Note: the PDK is modified. The flow below ran on IHP SG13G2 with a modified .lib file, in which the cells' delays, pin capacitances and power were randomly rescaled. The results are therefore not those of the original IHP SG13G2. The other PDK files (.lef, .gds, wire RC) are unchanged.

===== config.mk =====
export PLATFORM = ihp-sg13g2
export DESIGN_NAME = twod_counter_pipe
export DESIGN_NICKNAME = d
export VERILOG_FILES = /design/src/rtl/twod_counter_pipe.sv
export SDC_FILE = /design/constraint.sdc
export NUM_CORES = 1
export LEC_CHECK = 0
export BUFFER_PORTS_ARGS = -buffer_cell sg13g2_buf_1
export CAP_MARGIN = 30
export CORE_UTILIZATION = 53
export CTS_CLUSTER_DIAMETER = 40
export CTS_CLUSTER_SIZE = 8
export DETAILED_ROUTE_END_ITERATION = 8
export LIB_FILES = /design/modified/sg13g2_stdcell_typ_1p20V_25C.lib
export PLACE_DENSITY_LB_ADDON = 0.05
export SLEW_MARGIN = 20
export SYNTH_ARGS = -nofsm -noshare
export SYNTH_HDL_FRONTEND = slang
export SYNTH_SLANG_ARGS = --single-unit

===== constraint.sdc =====
create_clock -name clk -period 1.23 [get_ports clk]
set_input_delay 0.0615 -clock clk [delete_from_list [all_inputs] [get_ports clk]]
set_output_delay 0.0615 -clock clk [all_outputs]
set_load 0.005 [all_outputs]

===== src/rtl/twod_counter_pipe.sv =====
// twod_counter_pipe: WIDTH-bit event counter split into STAGES digit stages.
// Carries ripple one stage per clock, so a new increment can be taken every
// cycle while earlier carries are still travelling up the digit chain. A carry
// out of the top digit is held in ovf until the consumer takes it. While ovf
// is waiting, the whole wavefront freezes.
module twod_counter_pipe #(
  parameter int WIDTH = 32,
  parameter int DIGIT = 1
) (
  input  logic             clk,
  input  logic             init,
  input  logic             inc_valid,
  output logic             inc_ready,
  input  logic             load_valid,
  input  logic [WIDTH-1:0] load_value,
  output logic             load_ready,
  output logic [WIDTH-1:0] count,
  output logic             settled,
  output logic             ovf_valid,
  input  logic             ovf_ready
);

  localparam int STAGES = WIDTH / DIGIT;

  // Digit registers, stage 0 in the least significant position.
  logic [STAGES-1:0][DIGIT-1:0] digit;
  logic [STAGES-1:0][DIGIT-1:0] digit_nxt;
  // carry[i] is the carry waiting to enter stage i. Stage 0 takes its carry
  // from an accepted increment, so carry[0] is always held at zero.
  logic [STAGES-1:0]            carry;
  logic [STAGES-1:0]            cin;
  logic [STAGES-1:0]            cout;
  logic                         ovf;
  logic                         stall;
  logic                         load_fire;
  logic                         inc_fire;

  // Handshake control: a pending overflow that is not being taken freezes
  // everything. A load is taken only when no carry is in flight, and it wins
  // over an increment in the same cycle.
  always_comb begin
    stall      = ovf & ~ovf_ready;
    settled    = ~|carry;
    load_ready = ~init & ~stall & settled;
    load_fire  = load_valid & load_ready;
    inc_ready  = ~init & ~stall & ~load_fire;
    inc_fire   = inc_valid & inc_ready;
  end

  // Per-stage add of the incoming carry and detection of the outgoing carry.
  always_comb begin
    cin       = carry;
    cin[0]    = inc_fire;
    cout      = '0;
    digit_nxt = digit;
    for (int i = 0; i < STAGES; i++) begin
      cout[i]      = cin[i] & (&digit[i]);
      digit_nxt[i] = digit[i] + DIGIT'(cin[i]);
    end
  end

  // State update: init clears everything. A stall freezes digits, carries
  // and ovf. Otherwise the wavefront advances by one stage, or a load
  // replaces the digits. The carries are already all zero when a load is
  // accepted, so they stay zero.
  always_ff @(posedge clk) begin
    if (init) begin
      digit <= '0;
      carry <= '0;
      ovf   <= 1'b0;
    end else if (!stall) begin
      if (load_fire) begin
        digit <= load_value;
      end else begin
        digit <= digit_nxt;
      end
      carry[0] <= 1'b0;
      for (int i = 1; i < STAGES; i++) begin
        carry[i] <= cout[i-1];
      end
      // A new top carry keeps ovf set even if the consumer takes the old one
      // on the same edge. When not stalled with ovf set, ovf_ready is high,
      // so clearing here completes the handshake.
      if (cout[STAGES-1]) begin
        ovf <= 1'b1;
      end else if (ovf_ready) begin
        ovf <= 1'b0;
      end
    end
  end

  assign count     = digit;
  assign ovf_valid = ovf;

endmodule

===== ihp-sg13g2_excerpts/config.mk =====
# From ihp-sg13g2/config.mk (excerpt)
# The design's config.mk overrides what is set with ?=.
export DONT_USE_CELLS += \
sg13g2_lgcp_1 \
sg13g2_sighold \
sg13g2_slgcp_1 \
sg13g2_dfrbp_2
export IO_PLACER_V ?= Metal2
export IO_PLACER_H ?= Metal3
export MIN_ROUTING_LAYER    ?= Metal2
export MAX_ROUTING_LAYER    ?= Metal5

===== ihp-sg13g2_excerpts/tech.lef =====
# From ihp-sg13g2/lef/sg13g2_tech.lef (excerpt)
LAYER Metal2
  TYPE ROUTING ;
  DIRECTION VERTICAL ;
  PITCH 0.48 ;
  WIDTH 0.20 ;
END Metal2
LAYER Metal3
  TYPE ROUTING ;
  DIRECTION HORIZONTAL ;
  PITCH 0.42 ;
  WIDTH 0.20 ;
END Metal3
LAYER Metal4
  TYPE ROUTING ;
  DIRECTION VERTICAL ;
  PITCH 0.48 ;
  WIDTH 0.20 ;
END Metal4
LAYER Metal5
  TYPE ROUTING ;
  DIRECTION HORIZONTAL ;
  PITCH 0.42 ;
  WIDTH 0.20 ;
END Metal5
# From ihp-sg13g2/lef/sg13g2_stdcell.lef (excerpt)
SITE CoreSite
  CLASS CORE ;
  SIZE 0.48 BY 3.78 ;
END CoreSite

===== ihp-sg13g2_excerpts/setRC.tcl =====
# From ihp-sg13g2/setRC.tcl (excerpt)
# Resistance in kohm and capacitance in pF, per um of wire. Final timing uses extracted values instead.
set_layer_rc -layer Metal2 -resistance 2.53519E-03 -capacitance 1.69121E-04
set_layer_rc -layer Metal3 -resistance 1.54329E-03 -capacitance 1.82832E-04
set_layer_rc -layer Metal4 -resistance 6.31424E-04 -capacitance 1.66454E-04
set_layer_rc -layer Metal5 -resistance 6.84051E-04 -capacitance 8.57431E-05
set_wire_rc -signal -resistance 2.07259E-03 -capacitance 1.73072E-04
set_wire_rc -clock -resistance 2.48603E-03 -capacitance 1.44812E-04

===== ihp-sg13g2_excerpts/modified/cells.lib =====
/* Modified .lib (not the original IHP SG13G2 values) */
/* Excerpt of the modified library that the flow read. It holds, for a selection of cell families,
   the type with the most total area after synthesis of run 1. It also covers part of the worst
   setup path after synthesis of run 1. Delay tables are given for some arcs of that path, cut to
   the rows and columns near its slews and loads. Where several tables fit an arc's edges, the
   slowest sets its delay; tables that set no delay on this path are left out. Further tables are
   examples, with their first few index points only. Other cells, attributes and tables are omitted.
   */
/* /design/modified/sg13g2_stdcell_typ_1p20V_25C.lib (modified) */
library (sg13g2_stdcell_typ_1p20V_25C) {
  delay_model : table_lookup;
  capacitive_load_unit (1,pf);
  leakage_power_unit : "1pW";
  time_unit : "1ns";
  voltage_unit : "1V";
  nom_voltage : 1.2;
  power_lut_template (POWER_7x7ds1) {
    variable_1 : input_transition_time;
    variable_2 : total_output_net_capacitance;
  }
  lu_table_template (TIMING_DELAY_7x7ds1) {
    variable_1 : input_net_transition;
    variable_2 : total_output_net_capacitance;
  }
  power_lut_template (passive_POWER_7x1ds1) {
    variable_1 : input_transition_time;
  }
  cell (sg13g2_a21o_2) {
    area : 14.5152;
    pin (X) {
      direction : "output";
      function : "((A1*A2)+B1)";
      timing () {
        related_pin : "A2";
        timing_sense : positive_unate;
        timing_type : combinational;
        when : "!B1";
        cell_rise (TIMING_DELAY_7x7ds1) {
          index_1 ("0.0186, 0.0966");
          index_2 ("0.001, 0.0468, 0.078");
          values ( \
            "0.0837695, 0.155697, 0.196741", \
            "0.115465, 0.187949, 0.228998" \
          );
        }
      }
    }
    pin (A1) {
      direction : "input";
      capacitance : 0.0031886;
    }
    pin (A2) {
      direction : "input";
      capacitance : 0.00318162;
    }
    pin (B1) {
      direction : "input";
      capacitance : 0.00302338;
    }
  }
  cell (sg13g2_a21oi_1) {
    area : 9.072;
    cell_leakage_power : 80.1339;
    pin (Y) {
      direction : "output";
      function : "!((A1*A2)+B1)";
      internal_power () {
        related_pin : "B1";
        rise_power (POWER_7x7ds1) {
          index_1 ("0.0186, 0.0966, 0.174");
          index_2 ("0.001, 0.0234");
          values ( \
            "0.00377017, 0.0045224", \
            "0.00367024, 0.00410402", \
            "0.00392914, 0.00397532" \
          );
        }
      }
    }
    pin (A1) {
      direction : "input";
      capacitance : 0.00331531;
    }
    pin (A2) {
      direction : "input";
      capacitance : 0.00335444;
    }
    pin (B1) {
      direction : "input";
      capacitance : 0.00316612;
    }
  }
  cell (sg13g2_buf_1) {
    area : 7.2576;
    cell_leakage_power : 73.9124;
    pin (X) {
      direction : "output";
      function : "A";
    }
    pin (A) {
      direction : "input";
      capacitance : 0.00224076;
    }
  }
  cell (sg13g2_buf_8) {
    area : 23.5872;
    pin (X) {
      direction : "output";
      function : "A";
      timing () {
        related_pin : "A";
        timing_sense : positive_unate;
        timing_type : combinational;
        cell_rise (TIMING_DELAY_7x7ds1) {
          index_1 ("0.0186, 0.0966");
          index_2 ("0.001, 0.1872");
          values ( \
            "0.0458137, 0.105543", \
            "0.0768164, 0.13751" \
          );
        }
      }
    }
    pin (A) {
      direction : "input";
      capacitance : 0.00848012;
    }
  }
  cell (sg13g2_dfrbpq_1) {
    area : 48.9888;
    cell_leakage_power : 403.308;
    pin (Q) {
      direction : "output";
      function : "IQ";
      timing () {
        related_pin : "CLK";
        timing_sense : non_unate;
        timing_type : rising_edge;
        cell_fall (TIMING_DELAY_7x7ds1) {
          index_1 ("0.0186, 0.0966");
          index_2 ("0.001, 0.0234");
          values ( \
            "0.128057, 0.173568", \
            "0.159272, 0.204888" \
          );
        }
      }
    }
    pin (CLK) {
      direction : "input";
      capacitance : 0.00299125;
      internal_power () {
        rise_power (passive_POWER_7x1ds1) {
          index_1 ("0.0186, 0.0966");
          values ( \
            "0.0156865, 0.0151379" \
          );
        }
      }
    }
    pin (D) {
      direction : "input";
      capacitance : 0.00153319;
    }
    pin (RESET_B) {
      direction : "input";
      capacitance : 0.00549359;
    }
    ff (IQ,IQN) {
      clear : "RESET_B'";
      clocked_on : "CLK";
      next_state : "D";
    }
  }
  cell (sg13g2_inv_1) {
    area : 5.4432;
    cell_leakage_power : 75.6038;
    pin (Y) {
      direction : "output";
      function : "!(A)";
      timing () {
        related_pin : "A";
        timing_sense : negative_unate;
        timing_type : combinational;
        cell_rise (TIMING_DELAY_7x7ds1) {
          index_1 ("0.0186, 0.0966, 0.174");
          index_2 ("0.001, 0.0234");
          values ( \
            "0.0108993, 0.0449954", \
            "0.0211117, 0.0675109", \
            "0.0262134, 0.0853459" \
          );
        }
      }
    }
    pin (A) {
      direction : "input";
      capacitance : 0.00381371;
    }
  }
  cell (sg13g2_mux2_1) {
    area : 18.144;
    cell_leakage_power : 347.338;
    pin (X) {
      direction : "output";
      function : "(!S*A0)+(S*A1)";
      timing () {
        related_pin : "A0";
        timing_sense : positive_unate;
        timing_type : combinational;
        cell_rise (TIMING_DELAY_7x7ds1) {
          index_1 ("0.0186, 0.0966");
          index_2 ("0.001, 0.0234, 0.039");
          values ( \
            "0.0427694, 0.0810001, 0.105031", \
            "0.0619949, 0.100406, 0.124489" \
          );
        }
      }
    }
    pin (A0) {
      direction : "input";
      capacitance : 0.00269713;
    }
    pin (A1) {
      direction : "input";
      capacitance : 0.00279807;
    }
    pin (S) {
      direction : "input";
      capacitance : 0.0048988;
    }
  }
  cell (sg13g2_nand2_1) {
    area : 7.2576;
    cell_leakage_power : 71.4961;
    pin (Y) {
      direction : "output";
      function : "!(A*B)";
      internal_power () {
        related_pin : "B";
        rise_power (POWER_7x7ds1) {
          index_1 ("0.0186, 0.0966");
          index_2 ("0.001, 0.0234, 0.039");
          values ( \
            "0.00276214, 0.00297105, 0.0029361", \
            "0.00254612, 0.00277829, 0.00278565" \
          );
        }
      }
    }
    pin (A) {
      direction : "input";
      capacitance : 0.0026262;
    }
    pin (B) {
      direction : "input";
      capacitance : 0.00271009;
    }
  }
  cell (sg13g2_nand4_1) {
    area : 10.8864;
    pin (Y) {
      direction : "output";
      function : "!(A*B*C*D)";
      timing () {
        related_pin : "D";
        timing_sense : negative_unate;
        timing_type : combinational;
        cell_fall (TIMING_DELAY_7x7ds1) {
          index_1 ("0.0186, 0.0966");
          index_2 ("0.001, 0.0234");
          values ( \
            "0.0597285, 0.187841", \
            "0.0783317, 0.208789" \
          );
        }
      }
    }
    pin (A) {
      direction : "input";
      capacitance : 0.00261264;
    }
    pin (B) {
      direction : "input";
      capacitance : 0.00273941;
    }
    pin (C) {
      direction : "input";
      capacitance : 0.00275645;
    }
    pin (D) {
      direction : "input";
      capacitance : 0.0027294;
    }
  }
  cell (sg13g2_nor3_2) {
    area : 16.3296;
    pin (Y) {
      direction : "output";
      function : "!(A+B+C)";
      timing () {
        related_pin : "B";
        timing_sense : negative_unate;
        timing_type : combinational;
        cell_rise (TIMING_DELAY_7x7ds1) {
          index_1 ("0.0966, 0.174");
          index_2 ("0.001, 0.0468, 0.078");
          values ( \
            "0.0508689, 0.170138, 0.24868", \
            "0.0591688, 0.185065, 0.263756" \
          );
        }
      }
    }
    pin (A) {
      direction : "input";
      capacitance : 0.0056445;
    }
    pin (B) {
      direction : "input";
      capacitance : 0.00563676;
    }
    pin (C) {
      direction : "input";
      capacitance : 0.00546041;
    }
  }
  cell (sg13g2_nor4_2) {
    area : 21.7728;
    cell_leakage_power : 195.544;
    pin (Y) {
      direction : "output";
      function : "!(A+B+C+D)";
      timing () {
        related_pin : "A";
        timing_sense : negative_unate;
        timing_type : combinational;
        cell_rise (TIMING_DELAY_7x7ds1) {
          index_1 ("0.0186, 0.0966");
          index_2 ("0.001, 0.0468");
          values ( \
            "0.0633863, 0.220085", \
            "0.0778962, 0.234908" \
          );
        }
      }
    }
    pin (A) {
      direction : "input";
      capacitance : 0.0056437;
    }
    pin (B) {
      direction : "input";
      capacitance : 0.00560282;
    }
    pin (C) {
      direction : "input";
      capacitance : 0.00555862;
    }
    pin (D) {
      direction : "input";
      capacitance : 0.00542329;
    }
  }
  cell (sg13g2_o21ai_1) {
    area : 9.072;
    cell_leakage_power : 112.71;
    pin (Y) {
      direction : "output";
      function : "!((A1+A2)*B1)";
      timing () {
        related_pin : "A1";
        timing_sense : negative_unate;
        timing_type : combinational;
        cell_fall (TIMING_DELAY_7x7ds1) {
          index_1 ("0.0186, 0.0966");
          index_2 ("0.001, 0.0234, 0.039");
          values ( \
            "0.0370742, 0.113107, 0.164877", \
            "0.0585698, 0.141244, 0.193388" \
          );
        }
      }
    }
    pin (A1) {
      direction : "input";
      capacitance : 0.00380985;
    }
    pin (A2) {
      direction : "input";
      capacitance : 0.00377488;
    }
    pin (B1) {
      direction : "input";
      capacitance : 0.00362688;
    }
  }
  cell (sg13g2_tiehi) {
    area : 7.2576;
    cell_leakage_power : 73.1633;
    pin (L_HI) {
      direction : "output";
      function : "1";
    }
  }
  cell (sg13g2_xor2_1) {
    area : 14.5152;
    cell_leakage_power : 155.246;
    pin (X) {
      direction : "output";
      function : "(A^B)";
      timing () {
        related_pin : "A";
        timing_sense : non_unate;
        timing_type : combinational;
        cell_rise (TIMING_DELAY_7x7ds1) {
          index_1 ("0.0186, 0.0966");
          index_2 ("0.001, 0.0234, 0.039");
          values ( \
            "0.0546154, 0.17732, 0.261361", \
            "0.0812258, 0.208103, 0.292417" \
          );
        }
      }
    }
    pin (A) {
      direction : "input";
      capacitance : 0.00591763;
    }
    pin (B) {
      direction : "input";
      capacitance : 0.00528968;
    }
  }
}

Results with the modified .lib:
; ---- Word level (Yosys, flattened, before mapping)
; Cells that the tools add are included.
[word_totals]
reg_bits = 64
latch_bits = 0
mem_bits_rw = 0
rom_bits = 0
output_inout_bits = 36
elab_cells = 115
n_memories = 0
[op_classes]
addsub = 32
multipliers = 0
div = 0
magnitude_cmp = 0
eq_ne = 0
n_shift = 0
n_mux = 3
n_bitwise = 42
n_reduce_logical = 4
[ops]
columns = op, count
row1 = bitwise AND 1 bit, 38
row2 = adder 1 bit, 32
row3 = 2-to-1 mux 32 bit, 1
row4 = OR reduction 31 bit, 1
row5 = NOT 1 bit, 4
row6 = 2-to-1 mux 1 bit, 2
row7 = AND reduction 2 bit, 1
row8 = nonzero test 2 bit, 1
row9 = logical NOT 1 bit, 1

; ---- Depth between registers and ports, before layout
; Gate-level depths: netlist of run 1.
[logic_depth]
word_depth = 11
ltp_mapped = 8
depth_no_buf = 5

; ---- Worst setup path before layout of run 1
; Ideal clock, no wire load.
[synth_timing]
path_type = reg2reg
startpoint = register carry[20]
endpoint = register digit (netlist bit count[11])
t_arrival_ns = 0.806
required_time_ns = 1.131
path_slack_ns = 0.325
stages_incl_launch_ff = 9
path_buffers = 3
period_less_slack_ns = 0.905
cell_sequence = dfrbpq_1 -> nor4_2 -> nand4_1 -> nor3_2 -> buf_8 -> a21o_2 -> buf_8 -> buf_16 -> o21ai_1
[synth_via]
elab_chain_len = 5
[synth_lines]
columns = element, line_no
row1 = start: declaration, 30  ; logic [STAGES-1:0] carry;
row2 = start signal: indexed assignment, 79  ; carry[i] <= cout[i-1];
row3 = OR reduction 31 bit, 43  ; settled = ~|carry;
row4 = logical NOT 1 bit, 43
row5 = bitwise AND 1 bit, 44  ; load_ready = ~init & ~stall & settled;
row6 = bitwise AND 1 bit, 45  ; load_fire = load_valid & load_ready;
row7 = 2-to-1 mux 32 bit, 72  ; if (load_fire) begin
row8 = end signal: assignment, 73  ; digit <= load_value;
row9 = end signal: assignment, 75  ; digit <= digit_nxt;
row10 = end: declaration, 26  ; logic [STAGES-1:0][DIGIT-1:0] digit;
; Every way passes these cells.
; A chain may end at the register's enable or synchronous reset.

; ---- Worst setup path in the final report of run 1
[layout_timing]
startpoint = register carry[4]
endpoint = output port inc_ready
[layout_via]
elab_chain_len = 6
[layout_lines]
columns = element, line_no
row1 = OR reduction 31 bit, 43
row2 = logical NOT 1 bit, 43
row3 = bitwise AND 1 bit, 44
row4 = bitwise AND 1 bit, 45
row5 = NOT 1 bit, 46  ; inc_ready = ~init & ~stall & ~load_fire;
row6 = bitwise AND 1 bit, 46
row7 = end: declaration, 13  ; output logic inc_ready,
; Every way passes these cells.

; ---- Use of the excerpt's cells after synthesis of run 1
[synth_cell_usage]
columns = lib_cell, count, total_area_um2
row1 = dfrbpq_1, 64, 3135.3
row2 = nand2_1, 96, 696.7
row3 = a21oi_1, 45, 408.2
row4 = xor2_1, 25, 362.9
row5 = o21ai_1, 26, 235.9
row6 = mux2_1, 7, 127.0
row7 = buf_1, 16, 116.1
row8 = nor4_2, 4, 87.1
row9 = buf_8, 2, 47.2
row10 = inv_1, 8, 43.5
row11 = nand4_1, 2, 21.8
row12 = nor3_2, 1, 16.3
row13 = a21o_2, 1, 14.5
row14 = tiehi, 1, 7.3
row15 = other types (8), 55, 575.2
row16 = all cells, 353, 5895.0

; ---- Slew, load and delay along the worst setup path after synthesis of run 1
; Ideal clock, no wire load.
[synth_launch]
path_type = reg2reg
launch_clk_at_ns = 0.0000
[synth_arcs]
columns = lib_cell, arc, edges, in_slew_ns, load_cap_pF, cell_delay_ns, out_arrival_ns
row1 = dfrbpq_1, CLK -> Q, rise -> fall, 0.0000, 0.0146, 0.1483, 0.1483
row2 = nor4_2, A -> Y, fall -> rise, 0.0445, 0.0028, 0.0745, 0.2228
row3 = nand4_1, D -> Y, rise -> fall, 0.0506, 0.0173, 0.1610, 0.3838
row4 = nor3_2, B -> Y, fall -> rise, 0.1598, 0.0086, 0.0784, 0.4622
row5 = buf_8, A -> X, rise -> rise, 0.0622, 0.0447, 0.0773, 0.5395
row6 = a21o_2, A2 -> X, rise -> rise, 0.0305, 0.0086, 0.1006, 0.6401
row7 = buf_8, A -> X, rise -> rise, 0.0338, 0.0539, 0.0689, 0.7090
row8 = buf_16, A -> X, rise -> rise, 0.0332, 0.0392, 0.0579, 0.7669
row9 = o21ai_1, A1 -> Y, rise -> fall, 0.0200, 0.0015, 0.0393, 0.8062
[synth_path_end]
t_arrival_ns = 0.8062
required_time_ns = 1.1311
path_slack_ns = 0.3249

Results with the modified .lib:
==> impl_results.rst, run 1 <==
.. list-table::
   :header-rows: 1

   * - Metric
     - Value
   * - Run status
     - complete, but fails checks
   * - Violations in the final reports
     - fanout limit
   * - Setup ws final
     - 0.142 ns
   * - Post-layout instance area
     - 7800 sq um
   * - Timing endpoint of the critical path
     - inc_ready
   * - Power Internal
     - 5.28 mW
   * - Number of distinct standard cells referenced by the synthesized netlist
     - 22
   * - Total global-route track usage
     - 8.61%
   * - Amount of wire on Metal3 after detailed routing
     - 4960 um
   * - Classification of the worst setup path
     - reg -> out
   * - I/O pin total
     - 73
   * - Yosys warnings
     - 1
   * - Clk sinks
     - 64
   * - Clock network fraction of design power
     - 25.8%
   * - Netlist Area Pre-Place
     - 5890 sq um
   * - Total grt overflow
     - 0
   * - Die width
     - 140 um
   * - Number of design rule violations left after detail routing
     - 0
   * - Critical Path Slowest Stage Cell
     - dfrbpq_1
   * - First-pass GRT wire length
     - 18900 um
   * - Portion of total power attributed to combinational logic
     - 5.1%
   * - Kind of capture point of the worst setup path
     - output pin
   * - Antenna-violating nets left
     - 0
   * - FF+latch count, synth
     - 64
   * - Worst reg2reg path endpoint
     - count[5]$_SDFFE_PP0N_
   * - Worst skew pair latency
     - 0.26 ns
   * - Synthesized instance count
     - 353
   * - Startpoint Class
     - flip-flop
   * - Total power
     - 6.02 mW
   * - Power density over the cells
     - 771 nW/um^2
   * - Die area
     - 19700 sq um
   * - Number of global-route vias before repair
     - 2941
   * - Post-layout net count
     - 590
   * - Effective utilization at floorplan
     - 54.9%
   * - Share of the yosys chip area belonging to registers
     - 53.2%
   * - Required time reported for the critical path endpoint
     - 1.17 ns
   * - Number of tap instances
     - 0
   * - Core Region
     - 10700 sq um
   * - Launch point of the worst path
     - carry[4]$_SDFFE_PP0N_
   * - Pre-Repair DR Iteration Count
     - 4
   * - Number of rows in the core area
     - 27
   * - RSZ-0062 raised after global routing
     - no
   * - Buffer type at the clock tree root
     - buf_4
   * - Maximum level of the CTS H-tree
     - 4
   * - Violation count after the first detailed-routing iteration
     - 137
   * - Total half-perimeter wirelength after legalization and detailed placement
     - 9150 um
   * - Share of power burned in registers
     - 69.1%
   * - Max incr delay on CP
     - 0.16 ns
   * - Sum of routed wire segments on Metal2
     - 6440 um
   * - Mean Syn Cell Area
     - 16.7 sq um
   * - Max-fanout violation count
     - 1
   * - Antenna violations before repair
     - 0
   * - Max Fclk
     - 919 MHz
   * - Fill cell total of the finished layout
     - 519
   * - Final clock period utilization by the worst path
     - 88.4%
   * - Gpl congestion
     - 0.489
   * - Average vias per placed instance
     - 5.21
   * - Final setup violating endpoints
     - 0
   * - Share of final-layout standard cells stronger than drive strength 1
     - 5.08%
   * - Flop2flop setup slack
     - 0.17 ns
   * - Largest net degree at the start of global routing
     - 17
   * - Flip-flop and latch area
     - 3140 sq um
   * - Sum Neg Setup Slack
     - 0 ns
   * - Overall via count from detail_route
     - 2870
   * - Final Max Tran Viols
     - 0
   * - Switching power total
     - 0.736 mW
   * - Final count of hold timing violations
     - 0
   * - Height of the chip
     - 140 um
   * - Count of buffers from port buffering
     - 72
   * - Routed length per instance
     - 21.4 um
   * - Portion of synthesized cell area occupied by the leading cell type
     - 53.2%
   * - Metal4 wire len
     - 384 um
   * - Largest area contributor in the netlist
     - dfrbpq_1
   * - Multi-input logic area
     - 2430 sq um
   * - CTS Buffer Depth
     - 2
   * - Largest vdd supply drop
     - 13100 uV
   * - Largest cells by area after synthesis
     - dfrbpq_1 (53%), nand2_1 (12%), a21oi_1 (6.9%)
   * - FF-to-FF path depth
     - 8
   * - Drt total wl
     - 11800 um
   * - TritonCTS clock tree
     - built
   * - Inserted Clock Buffers
     - 17
   * - Dpl cell area
     - 6840 sq um
   * - Kind of path behind the tightest hold check
     - in -> reg
   * - Max Cap Viol
     - 0
   * - Data arrival time of the critical path
     - 1.03 ns
   * - Series of cell instances along the critical path
     - nor4_1 > nand4_1 > nor3_2 > buf_2 > nor2_1 > buf_1
   * - Maximum fanout along the worst path
     - 6
   * - Worst slew margin relative to its limit
     - 93.4%
   * - Proportion of total power due to net switching
     - 12.2%
   * - Pre-CTS setup slack
     - 0.134 ns
   * - Actual transition at the worst max-transition pin
     - 0.164 ns
   * - Area growth from synthesis to final layout
     - 32.4%
   * - Final critical delay including setup and external delays
     - 1.09 ns
   * - Number of antenna cells inserted
     - 0
   * - Static leakage
     - 235 nW
   * - Clock-pin slew of the registers on the worst-case setup and hold paths
     - 0.02 ns
   * - Clock skew after layout
     - 0.00425 ns
   * - Reg-to-reg startpoint
     - carry[4]$_SDFFE_PP0N_
cells in the final DEF, fill, tap and decap left out, drive strengths merged:
master	n
nand2b	2
o21ai	26
buf	124
tiehi	64
nor2b	2
nor3	10
nor4	8
a21o	1
mux2	7
nand2	96
dfrbpq	64
nand4	2
nor2	2
dlygate4sd3	34
inv	8
nand3	31
a21oi	45
xor2	25
worst min-delay path by stage:
stage | startpoint | cells after the start | end | slack, ns
4_1_cts | load_valid | 5 | count[2]$_SDFFE_PP0N_ | 0.05
6_report | load_valid | 5 | count[2]$_SDFFE_PP0N_ | 0.06
3_5_place_dp | load_value[1] | 3 | count[1]$_SDFFE_PP0N_ | 0.19
5_1_grt | load_valid | 5 | count[2]$_SDFFE_PP0N_ | 0.06
3_3_place_gp | load_value[16] | 3 | count[16]$_SDFFE_PP0N_ | 0.18
2_1_floorplan | load_value[0] | 2 | count[0]$_SDFFE_PP0N_ | 0.14
per-stage QoR:
stage,hold slack [ns],instances,utilization (%)
3_3_place_gp,0.182,498,63.8
3_5_place_dp,0.185,498,63.8
4_1_cts,0.0537,549,72.6
2_1_floorplan,0.136,416,-
6_report,0.0558,551,72.7
5_1_grt,0.0582,551,72.7
kinds of logic after synthesis:
family | share of synthesized area (%)
xor+xnor | 6.16
other cells | 0.123
simple gates | 21.7
buf+inv | 5.51
mux | 2.15
flops | 53.2
compound gates | 11.2
critical path, delay by kind of cell, from the launching register on:
kind / cells / cell delay [ns]
and+or+nand+nor: 4 / 0.41
buffers and inverters: 2 / 0.19
DFF: 1 / 0.16
power by group through the flow:
stage	Clock, mW	Combinational [mW]	Sequential, mW
after global routing	1.68	0.341	4.16
after floorplan	0	0.165	4.18
final	1.55	0.306	4.16
after detailed placement	0	0.236	4.19
after global placement	0	0.234	4.19
after CTS	1.59	0.303	4.16
synthesized netlist by cell type:
| library cell | count |
|---|---|
| nor4_2 | 4 |
| nor2b_1 | 2 |
| nand3_1 | 31 |
| buf_2 | 3 |
| inv_1 | 8 |
| a21o_2 | 1 |
| mux2_1 | 7 |
| a21oi_1 | 45 |
| buf_16 | 2 |
| xor2_1 | 25 |
| tiehi | 1 |
| o21ai_1 | 26 |
| buf_1 | 16 |
| nor3_1 | 9 |
| nand4_1 | 2 |
| nor2_1 | 2 |
| nor3_2 | 1 |
| nand2b_1 | 2 |
| dfrbpq_1 | 64 |
| buf_8 | 2 |
| nand2_1 | 96 |
| nor4_1 | 4 |
registers in the layout, summed over array words and instances (netlist names):
signal     count
ovf_valid      1
carry         31
count         32
area by class of cell:
type,instances,share of cell area [%]
tie cells,64,5.95
multi-input cells,257,31.1
clock buffers,17,5.02
inverters,8,0.558
repair buffers,141,17.2
flip-flops and latches,64,40.2
layer usage:
| layer | part of all wire, % | GRT usage, % |
|---|---|---|
| Metal5 | 0 | 0 |
| Metal4 | 3.3 | 0 |
| Metal3 | 42 | 12.9 |
| Metal2 | 55 | 22.8 |
timing repair:
action,CTS,global route
hold buffers,34,0
setup buffers,0,2
endpoints found under the setup margin,0,1
endpoints found under the hold margin,35,0
resized for setup,0,1
No activity file was read; power rests on OpenSTA's default activity.
==> inputs of run 2 (changes only) <==
CELL_PAD_IN_SITES_DETAIL_PLACEMENT = 1   (was not set)
CELL_PAD_IN_SITES_GLOBAL_PLACEMENT = 1   (was not set)
CORE_UTILIZATION = 44   (was 53)
Results with the modified .lib:
==> impl_results.rst, run 2 (synthesis results as in run 1) <==
.. list-table::
   :header-rows: 1

   * - Metric
     - Value
   * - Drt total wl
     - 13500 um (was 11800 um)
   * - Buffer type at the clock tree root
     - buf_4 (unchanged)
   * - Final setup violating endpoints
     - 0 (unchanged)
   * - Number of rows in the core area
     - 30 (was 27)
   * - Worst slew margin relative to its limit
     - 89.0% (was 93.4%)
   * - Max-fanout violation count
     - 1 (unchanged)
   * - Maximum fanout along the worst path
     - 8 (was 6)
   * - Max Cap Viol
     - 0 (unchanged)
   * - Data arrival time of the critical path
     - 1.07 ns (was 1.03 ns)
   * - Clock network fraction of design power
     - 26.1% (was 25.8%)
   * - Clock skew after layout
     - 0.00457 ns (was 0.00425 ns)
   * - Antenna violations before repair
     - 0 (unchanged)
   * - Launch point of the worst path
     - carry[9]$_SDFFE_PP0N_ (was carry[4]$_SDFFE_PP0N_)
   * - First-pass GRT wire length
     - 21700 um (was 18900 um)
   * - Commonest non-fill, non-tap cell in the layout
     - buf_1 (unchanged)
   * - Antenna-violating nets left
     - 0 (unchanged)
   * - Gpl congestion
     - 0.499 (was 0.489)
   * - Final count of hold timing violations
     - 0 (unchanged)
   * - Clock-pin slew of the registers on the worst-case setup and hold paths
     - 0.03 ns (was 0.02 ns)
   * - Critical hold path startpoint
     - load_value[2] (was load_valid)
   * - Height of the chip
     - 151 um (was 140 um)
   * - Actual transition at the worst max-transition pin
     - 0.276 ns (was 0.164 ns)
   * - Number of antenna cells inserted
     - 0 (unchanged)
   * - Final Max Tran Viols
     - 0 (unchanged)
   * - Routed length per instance
     - 24.6 um (was 21.4 um)
   * - Switching power total
     - 0.768 mW (was 0.736 mW)
   * - Power density over the cells
     - 778 nW/um^2 (was 771 nW/um^2)
   * - Reg-to-reg startpoint
     - carry[2]$_SDFFE_PP0N_ (was carry[4]$_SDFFE_PP0N_)
   * - Effective utilization at floorplan
     - 45.1% (was 54.9%)
   * - Timing endpoint of the critical path
     - inc_ready (unchanged)
   * - Run status
     - complete, but fails checks (unchanged)
   * - Final clock period utilization by the worst path
     - 91.7% (was 88.4%)
   * - FF-to-FF path depth
     - 8 (unchanged)
   * - Count of buffers from port buffering
     - 72 (unchanged)
   * - Number of tap instances
     - 0 (unchanged)
   * - Share of final-layout standard cells stronger than drive strength 1
     - 5.10% (was 5.08%)
   * - Total global-route track usage
     - 8.55% (was 8.61%)
   * - Share of power burned in registers
     - 68.8% (was 69.1%)
   * - Core Region
     - 13100 sq um (was 10700 sq um)
   * - Inserted Clock Buffers
     - 17 (unchanged)
   * - Average vias per placed instance
     - 5.30 (was 5.21)
   * - Largest vdd supply drop
     - 7880 uV (was 13100 uV)
   * - Maximum level of the CTS H-tree
     - 4 (unchanged)
   * - Proportion of total power due to net switching
     - 12.7% (was 12.2%)
   * - Static leakage
     - 354 nW (was 235 nW)
   * - Die area
     - 22700 sq um (was 19700 sq um)
   * - Portion of total power attributed to combinational logic
     - 5.1% (about the same)
   * - Flop2flop setup slack
     - 0.12 ns (was 0.17 ns)
   * - Overall via count from detail_route
     - 2910 (was 2870)
   * - Startpoint Class
     - flip-flop (unchanged)
   * - Total half-perimeter wirelength after legalization and detailed placement
     - 10700 um (was 9150 um)
   * - TritonCTS clock tree
     - built (unchanged)
   * - Total grt overflow
     - 0 (unchanged)
   * - Worst reg2reg path endpoint
     - count[12]$_SDFFE_PP0N_ (was count[5]$_SDFFE_PP0N_)
   * - Pre-Repair DR Iteration Count
     - 4 (unchanged)
   * - Clk sinks
     - 64 (unchanged)
   * - Kind of path behind the tightest hold check
     - in -> reg (unchanged)
   * - Worst skew pair latency
     - 0.26 ns (about the same)
   * - Sum Neg Setup Slack
     - 0 ns (unchanged)
   * - Number of design rule violations left after detail routing
     - 0 (unchanged)
   * - Violation count after the first detailed-routing iteration
     - 138 (was 137)
   * - RSZ-0062 raised after global routing
     - no (unchanged)
   * - Required time reported for the critical path endpoint
     - 1.17 ns (about the same)
   * - Max Fclk
     - 887 MHz (was 919 MHz)
   * - Kind of capture point of the worst setup path
     - output pin (unchanged)
   * - Violations in the final reports
     - fanout limit (unchanged)
   * - Core occupancy in the finished layout
     - 59.5% (was 72.7%)
   * - Number of global-route vias before repair
     - 3234 (was 2941)
   * - Classification of the worst setup path
     - reg -> out (unchanged)
   * - Total power
     - 6.05 mW (was 6.02 mW)
   * - Final critical delay including setup and external delays
     - 1.13 ns (was 1.09 ns)
   * - Area growth from synthesis to final layout
     - 31.9% (was 32.4%)
   * - Largest net degree at the start of global routing
     - 17 (unchanged)
   * - Power Internal
     - 5.28 mW (about the same)
   * - CTS Buffer Depth
     - 2 (unchanged)
   * - I/O pin total
     - 73 (unchanged)
   * - Hold slack final
     - 0.00880 ns (was 0.0558 ns)
   * - Largest register FFs
     - 32 (unchanged)
   * - Post-layout net count
     - 588 (was 590)
   * - Die width
     - 151 um (was 140 um)
   * - Commonest cells after routing, fill and taps aside
     - buf_1 (102), nand2_1 (96), dfrbpq_1 (64), tiehi (64), a21oi_1 (45) (unchanged)
## run 2: stage by stage
step | worst slack (ns) | std cells | cell area, sq um
6_report | 0.103 | 549 | 7780
5_1_grt | 0.00767 | 549 | 7780
4_1_cts | 0.00396 | 547 | 7750
3_5_place_dp | 0.119 | 498 | 6840
3_3_place_gp | 0.180 | 498 | 6840
2_1_floorplan | 0.325 | 416 | 6350
## run 2: critical path, cell delays in order (launching register included)
cell and delay, ns:
dfrbpq_1 0.17, nor4_1 0.10, nand4_1 0.20, nor3_2 0.10, buf_2 0.15, nor2_1 0.03, buf_1 0.06
## run 2: final cells by class
type | count | area, sq um
flip-flops and latches | 64 | 3140
multi-input cells | 257 | 2430
repair buffers | 139 | 1310
inverters | 8 | 43.5
fillers | 895 | 5290
clock buffers | 17 | 392
tie cells | 64 | 464
## run 2: layer usage
layer   track usage [%]  vias to the layer above  wire [um]
Metal5                0                        -          0
Metal4                0                        0        159
Metal3             12.8                       26       5530
Metal2             22.6                     1309       7820
Metal1                -                     1575          -
## run 2: worst min path at each step
stage / slack (ns) / end / cells past startpoint
global route: 0.02 / count[2]$_SDFFE_PP0N_ / 4
CTS: 0.009 / count[2]$_SDFFE_PP0N_ / 4
detailed placement: 0.19 / count[0]$_SDFFE_PP0N_ / 3
finish: 0.009 / count[2]$_SDFFE_PP0N_ / 4
floorplan: 0.14 / count[0]$_SDFFE_PP0N_ / 2
global placement: 0.18 / count[22]$_SDFFE_PP0N_ / 3
## run 2: power groups by stage
stage	combinational, mW	sequential (mW)	clock [mW]
after detailed placement	0.245	4.19	0
after CTS	0.308	4.16	1.60
after global routing	0.346	4.16	1.69
after floorplan	0.165	4.18	0
final	0.309	4.16	1.58
after global placement	0.239	4.19	0
## run 2: timing repair
item	4_1_cts	5_1_grt
hold endpoints to repair	34	0
setup buffers	0	2
gates resized for setup	0	1
endpoints found under the setup margin	0	1
hold buffers	32	0
==> inputs of run 3 (changes only) <==
CORE_ASPECT_RATIO = 0.8   (was not set)
HOLD_SLACK_MARGIN = 0.15   (was not set)
PLACE_DENSITY = 0.8   (was not set)
PLACE_DENSITY_LB_ADDON = not set   (was 0.05)
Results with the modified .lib:
==> impl_results.rst, run 3 (synthesis results as in run 1) <==
.. list-table::
   :header-rows: 1

   * - Metric
     - Value
   * - Core Region
     - 13200 sq um (was 13100 sq um)
   * - Number of antenna cells inserted
     - 0 (unchanged)
   * - Final setup violating endpoints
     - 0 (unchanged)
   * - Die area
     - 22800 sq um (was 22700 sq um)
   * - Clk sinks
     - 64 (unchanged)
   * - TritonCTS clock tree
     - built (unchanged)
   * - Fill cell total of the finished layout
     - 917 (was 895)
   * - Metal4 wire len
     - 292 um (was 159 um)
   * - Power density over the cells
     - 767 nW/um^2 (was 778 nW/um^2)
   * - Largest register FFs
     - 32 (unchanged)
   * - Sum of routed wire segments on Metal2
     - 7720 um (was 7820 um)
   * - Flip-flop and latch area
     - 3140 sq um (about the same)
   * - Cell depth of the worst hold path
     - 4 (unchanged)
   * - Largest vdd supply drop
     - 9720 uV (was 7880 uV)
   * - Average vias per placed instance
     - 5.39 (was 5.30)
   * - Worst reg2reg path endpoint
     - count[20]$_SDFFE_PP0N_ (was count[12]$_SDFFE_PP0N_)
   * - FF-to-FF path depth
     - 7 (was 8)
   * - Height of the chip
     - 139 um (was 151 um)
   * - Maximum fanout along the worst path
     - 5 (was 8)
   * - Data arrival time of the critical path
     - 1.32 ns (was 1.07 ns)
   * - Pre-Repair DR Iteration Count
     - 4 (unchanged)
   * - Max Fclk
     - 855 MHz (was 887 MHz)
   * - Final count of hold timing violations
     - 0 (unchanged)
   * - Violations in the final reports
     - fanout limit (unchanged)
   * - Final critical delay including setup and external delays
     - 1.17 ns (was 1.13 ns)
   * - Worst skew pair latency
     - 0.26 ns (about the same)
   * - Overall via count from detail_route
     - 2991 (was 2910)
   * - Count of buffers from port buffering
     - 72 (unchanged)
   * - Total half-perimeter wirelength after legalization and detailed placement
     - 10400 um (was 10700 um)
   * - Worst slew margin relative to its limit
     - 92.1% (was 89.0%)
   * - Final Max Tran Viols
     - 0 (unchanged)
   * - Maximum level of the CTS H-tree
     - 4 (unchanged)
   * - Clock-pin slew of the registers on the worst-case setup and hold paths
     - 0.03 ns (about the same)
   * - Max Cap Viol
     - 0 (unchanged)
   * - Post-layout instance area
     - 7900 sq um (was 7780 sq um)
   * - I/O pin total
     - 73 (unchanged)
   * - Total grt overflow
     - 0 (unchanged)
   * - First-pass GRT wire length
     - 22400 um (was 21700 um)
   * - Die width
     - 164 um (was 151 um)
   * - Routed length per instance
     - 24.9 um (was 24.6 um)
   * - Critical hold path startpoint
     - load_value[0] (was load_value[2])
   * - Flop2flop setup slack
     - 0.06 ns (was 0.12 ns)
   * - Commonest non-fill, non-tap cell in the layout
     - buf_1 (unchanged)
   * - Clock skew after layout
     - 0.00178 ns (was 0.00457 ns)
   * - Antenna-violating nets left
     - 0 (unchanged)
   * - Number of tap instances
     - 0 (unchanged)
   * - Worst Hold Path EP
     - count[0]$_SDFFE_PP0N_ (was count[2]$_SDFFE_PP0N_)
   * - Pre-CTS setup slack
     - 0.132 ns (was 0.119 ns)
   * - Dpl cell area
     - 6830 sq um (was 6840 sq um)
   * - Number of rows in the core area
     - 27 (was 30)
   * - Post-layout net count
     - 594 (was 588)
   * - Area growth from synthesis to final layout
     - 34.0% (was 31.9%)
   * - Inserted Clock Buffers
     - 17 (unchanged)
   * - Antenna violations before repair
     - 0 (unchanged)
   * - Run status
     - complete, but fails checks (unchanged)
   * - Share of final-layout standard cells stronger than drive strength 1
     - 5.23% (was 5.10%)
   * - Commonest cells after routing, fill and taps aside
     - buf_1 (102), nand2_1 (96), tiehi (64), dfrbpq_1 (63), a21oi_1 (45) (was buf_1 (102), nand2_1 (96), dfrbpq_1 (64), tiehi (64), a21oi_1 (45))
   * - Buffer type at the clock tree root
     - buf_4 (unchanged)
   * - Startpoint Class
     - flip-flop (unchanged)
   * - Hold slack final
     - 0.225 ns (was 0.00880 ns)
   * - Max-fanout violation count
     - 1 (unchanged)
   * - Required time reported for the critical path endpoint
     - 1.38 ns (was 1.17 ns)
   * - Actual transition at the worst max-transition pin
     - 0.199 ns (was 0.276 ns)
   * - Effective utilization at floorplan
     - 44.7% (was 45.1%)
   * - Largest net degree at the start of global routing
     - 17 (unchanged)
   * - Gpl congestion
     - 0.510 (was 0.499)
   * - Total global-route track usage
     - 8.66% (was 8.55%)
   * - Drt total wl
     - 13800 um (was 13500 um)
   * - Number of global-route vias before repair
     - 3319 (was 3234)
   * - Final clock period utilization by the worst path
     - 95.1% (was 91.7%)
   * - Classification of the worst setup path
     - reg -> reg (was reg -> out)
   * - Number of design rule violations left after detail routing
     - 0 (unchanged)
   * - Multi-input logic area
     - 2440 sq um (was 2430 sq um)
   * - Kind of capture point of the worst setup path
     - flip-flop (was output pin)
   * - Static leakage
     - 348 nW (was 354 nW)
   * - Reg-to-reg startpoint
     - carry[29]$_SDFFE_PP0N_ (was carry[2]$_SDFFE_PP0N_)
   * - Setup ws final
     - 0.0605 ns (was 0.103 ns)
   * - Amount of wire on Metal3 after detailed routing
     - 5790 um (was 5530 um)
   * - CTS Buffer Depth
     - 2 (unchanged)
   * - Violation count after the first detailed-routing iteration
     - 184 (was 138)
   * - Kind of path behind the tightest hold check
     - in -> reg (unchanged)
## run 3: cell types whose count changed in the layout (fill, tap and decap cells not counted)
cell,before,now
dlygate4sd3_1,32,39
buf_2,4,2
buf_4,2,3
dfrbpq_1,64,63
dfrbpq_2,0,1
nor4_1,4,3
nor4_2,4,5
## run 3: worst max-delay path by stage
| stage | to | startpoint | slack [ns] |
|---|---|---|---|
| after floorplan | count[11]$_SDFFE_PP0N_ | carry[20]$_SDFFE_PP0N_ | 0.32 |
| after global placement | count[2]$_SDFFE_PP0N_ | carry[10]$_SDFFE_PP0N_ | 0.17 |
| after detailed placement | count[31]$_SDFFE_PP0N_ | carry[10]$_SDFFE_PP0N_ | 0.13 |
| after CTS | count[20]$_SDFFE_PP0N_ | carry[19]$_SDFFE_PP0N_ | 0.06 |
| after global routing | count[20]$_SDFFE_PP0N_ | carry[29]$_SDFFE_PP0N_ | -0.003 |
| final | count[20]$_SDFFE_PP0N_ | carry[29]$_SDFFE_PP0N_ | 0.06 |
## run 3: worst max-delay path, stage by stage, from the launching register on
cell and delay, ns:
dfrbpq_1 0.17, nor4_2 0.10, nand4_1 0.14, nor3_2 0.09, buf_4 0.10, mux2_1 0.08, dlygate4sd3_1 0.31, a21oi_1 0.08
## run 3: final cells by class
| type | instances | area share, % |
|---|---|---|
| clock buffer | 17 | 4.96 |
| inverter | 8 | 0.551 |
| multi-input combinational | 257 | 30.9 |
| sequential | 64 | 39.7 |
| tie | 64 | 5.88 |
| timing repair buffer | 145 | 18.0 |
## run 3: where the power goes
part	internal, mW	total, mW	switching [mW]
registers	4.12	4.16	0.0423
logic	0.186	0.328	0.143
clock network	0.991	1.57	0.580
## run 3: what timing repair did
item | CTS | global route
pin swaps | 2 | 1
gates cloned | 0 | 0
endpoints found under the setup margin | 1 | 3
setup buffers | 2 | 0
hold buffers | 39 | 0
endpoints found under the hold margin | 48 | 0
resized for setup | 0 | 5
## run 3: metrics by stage
stage                     util, %  power (mW)  TNS (ns)  cells
after floorplan                 -        4.34         0    416
after global placement       51.9        4.42         0    497
after detailed placement     51.9        4.43         0    497
after CTS                    59.8        6.10         0    555
after global routing         59.9        6.23  -0.00343    555
final                        59.9        6.06         0    555
## run 3: per-layer routing
metal	GRT usage (%)	part of all wire, %	up-vias
Metal2	22.0	56	1360
Metal3	13.4	42	45
Metal5	0	0	-
Metal4	0	2.1	0
Metal1	-	-	1586
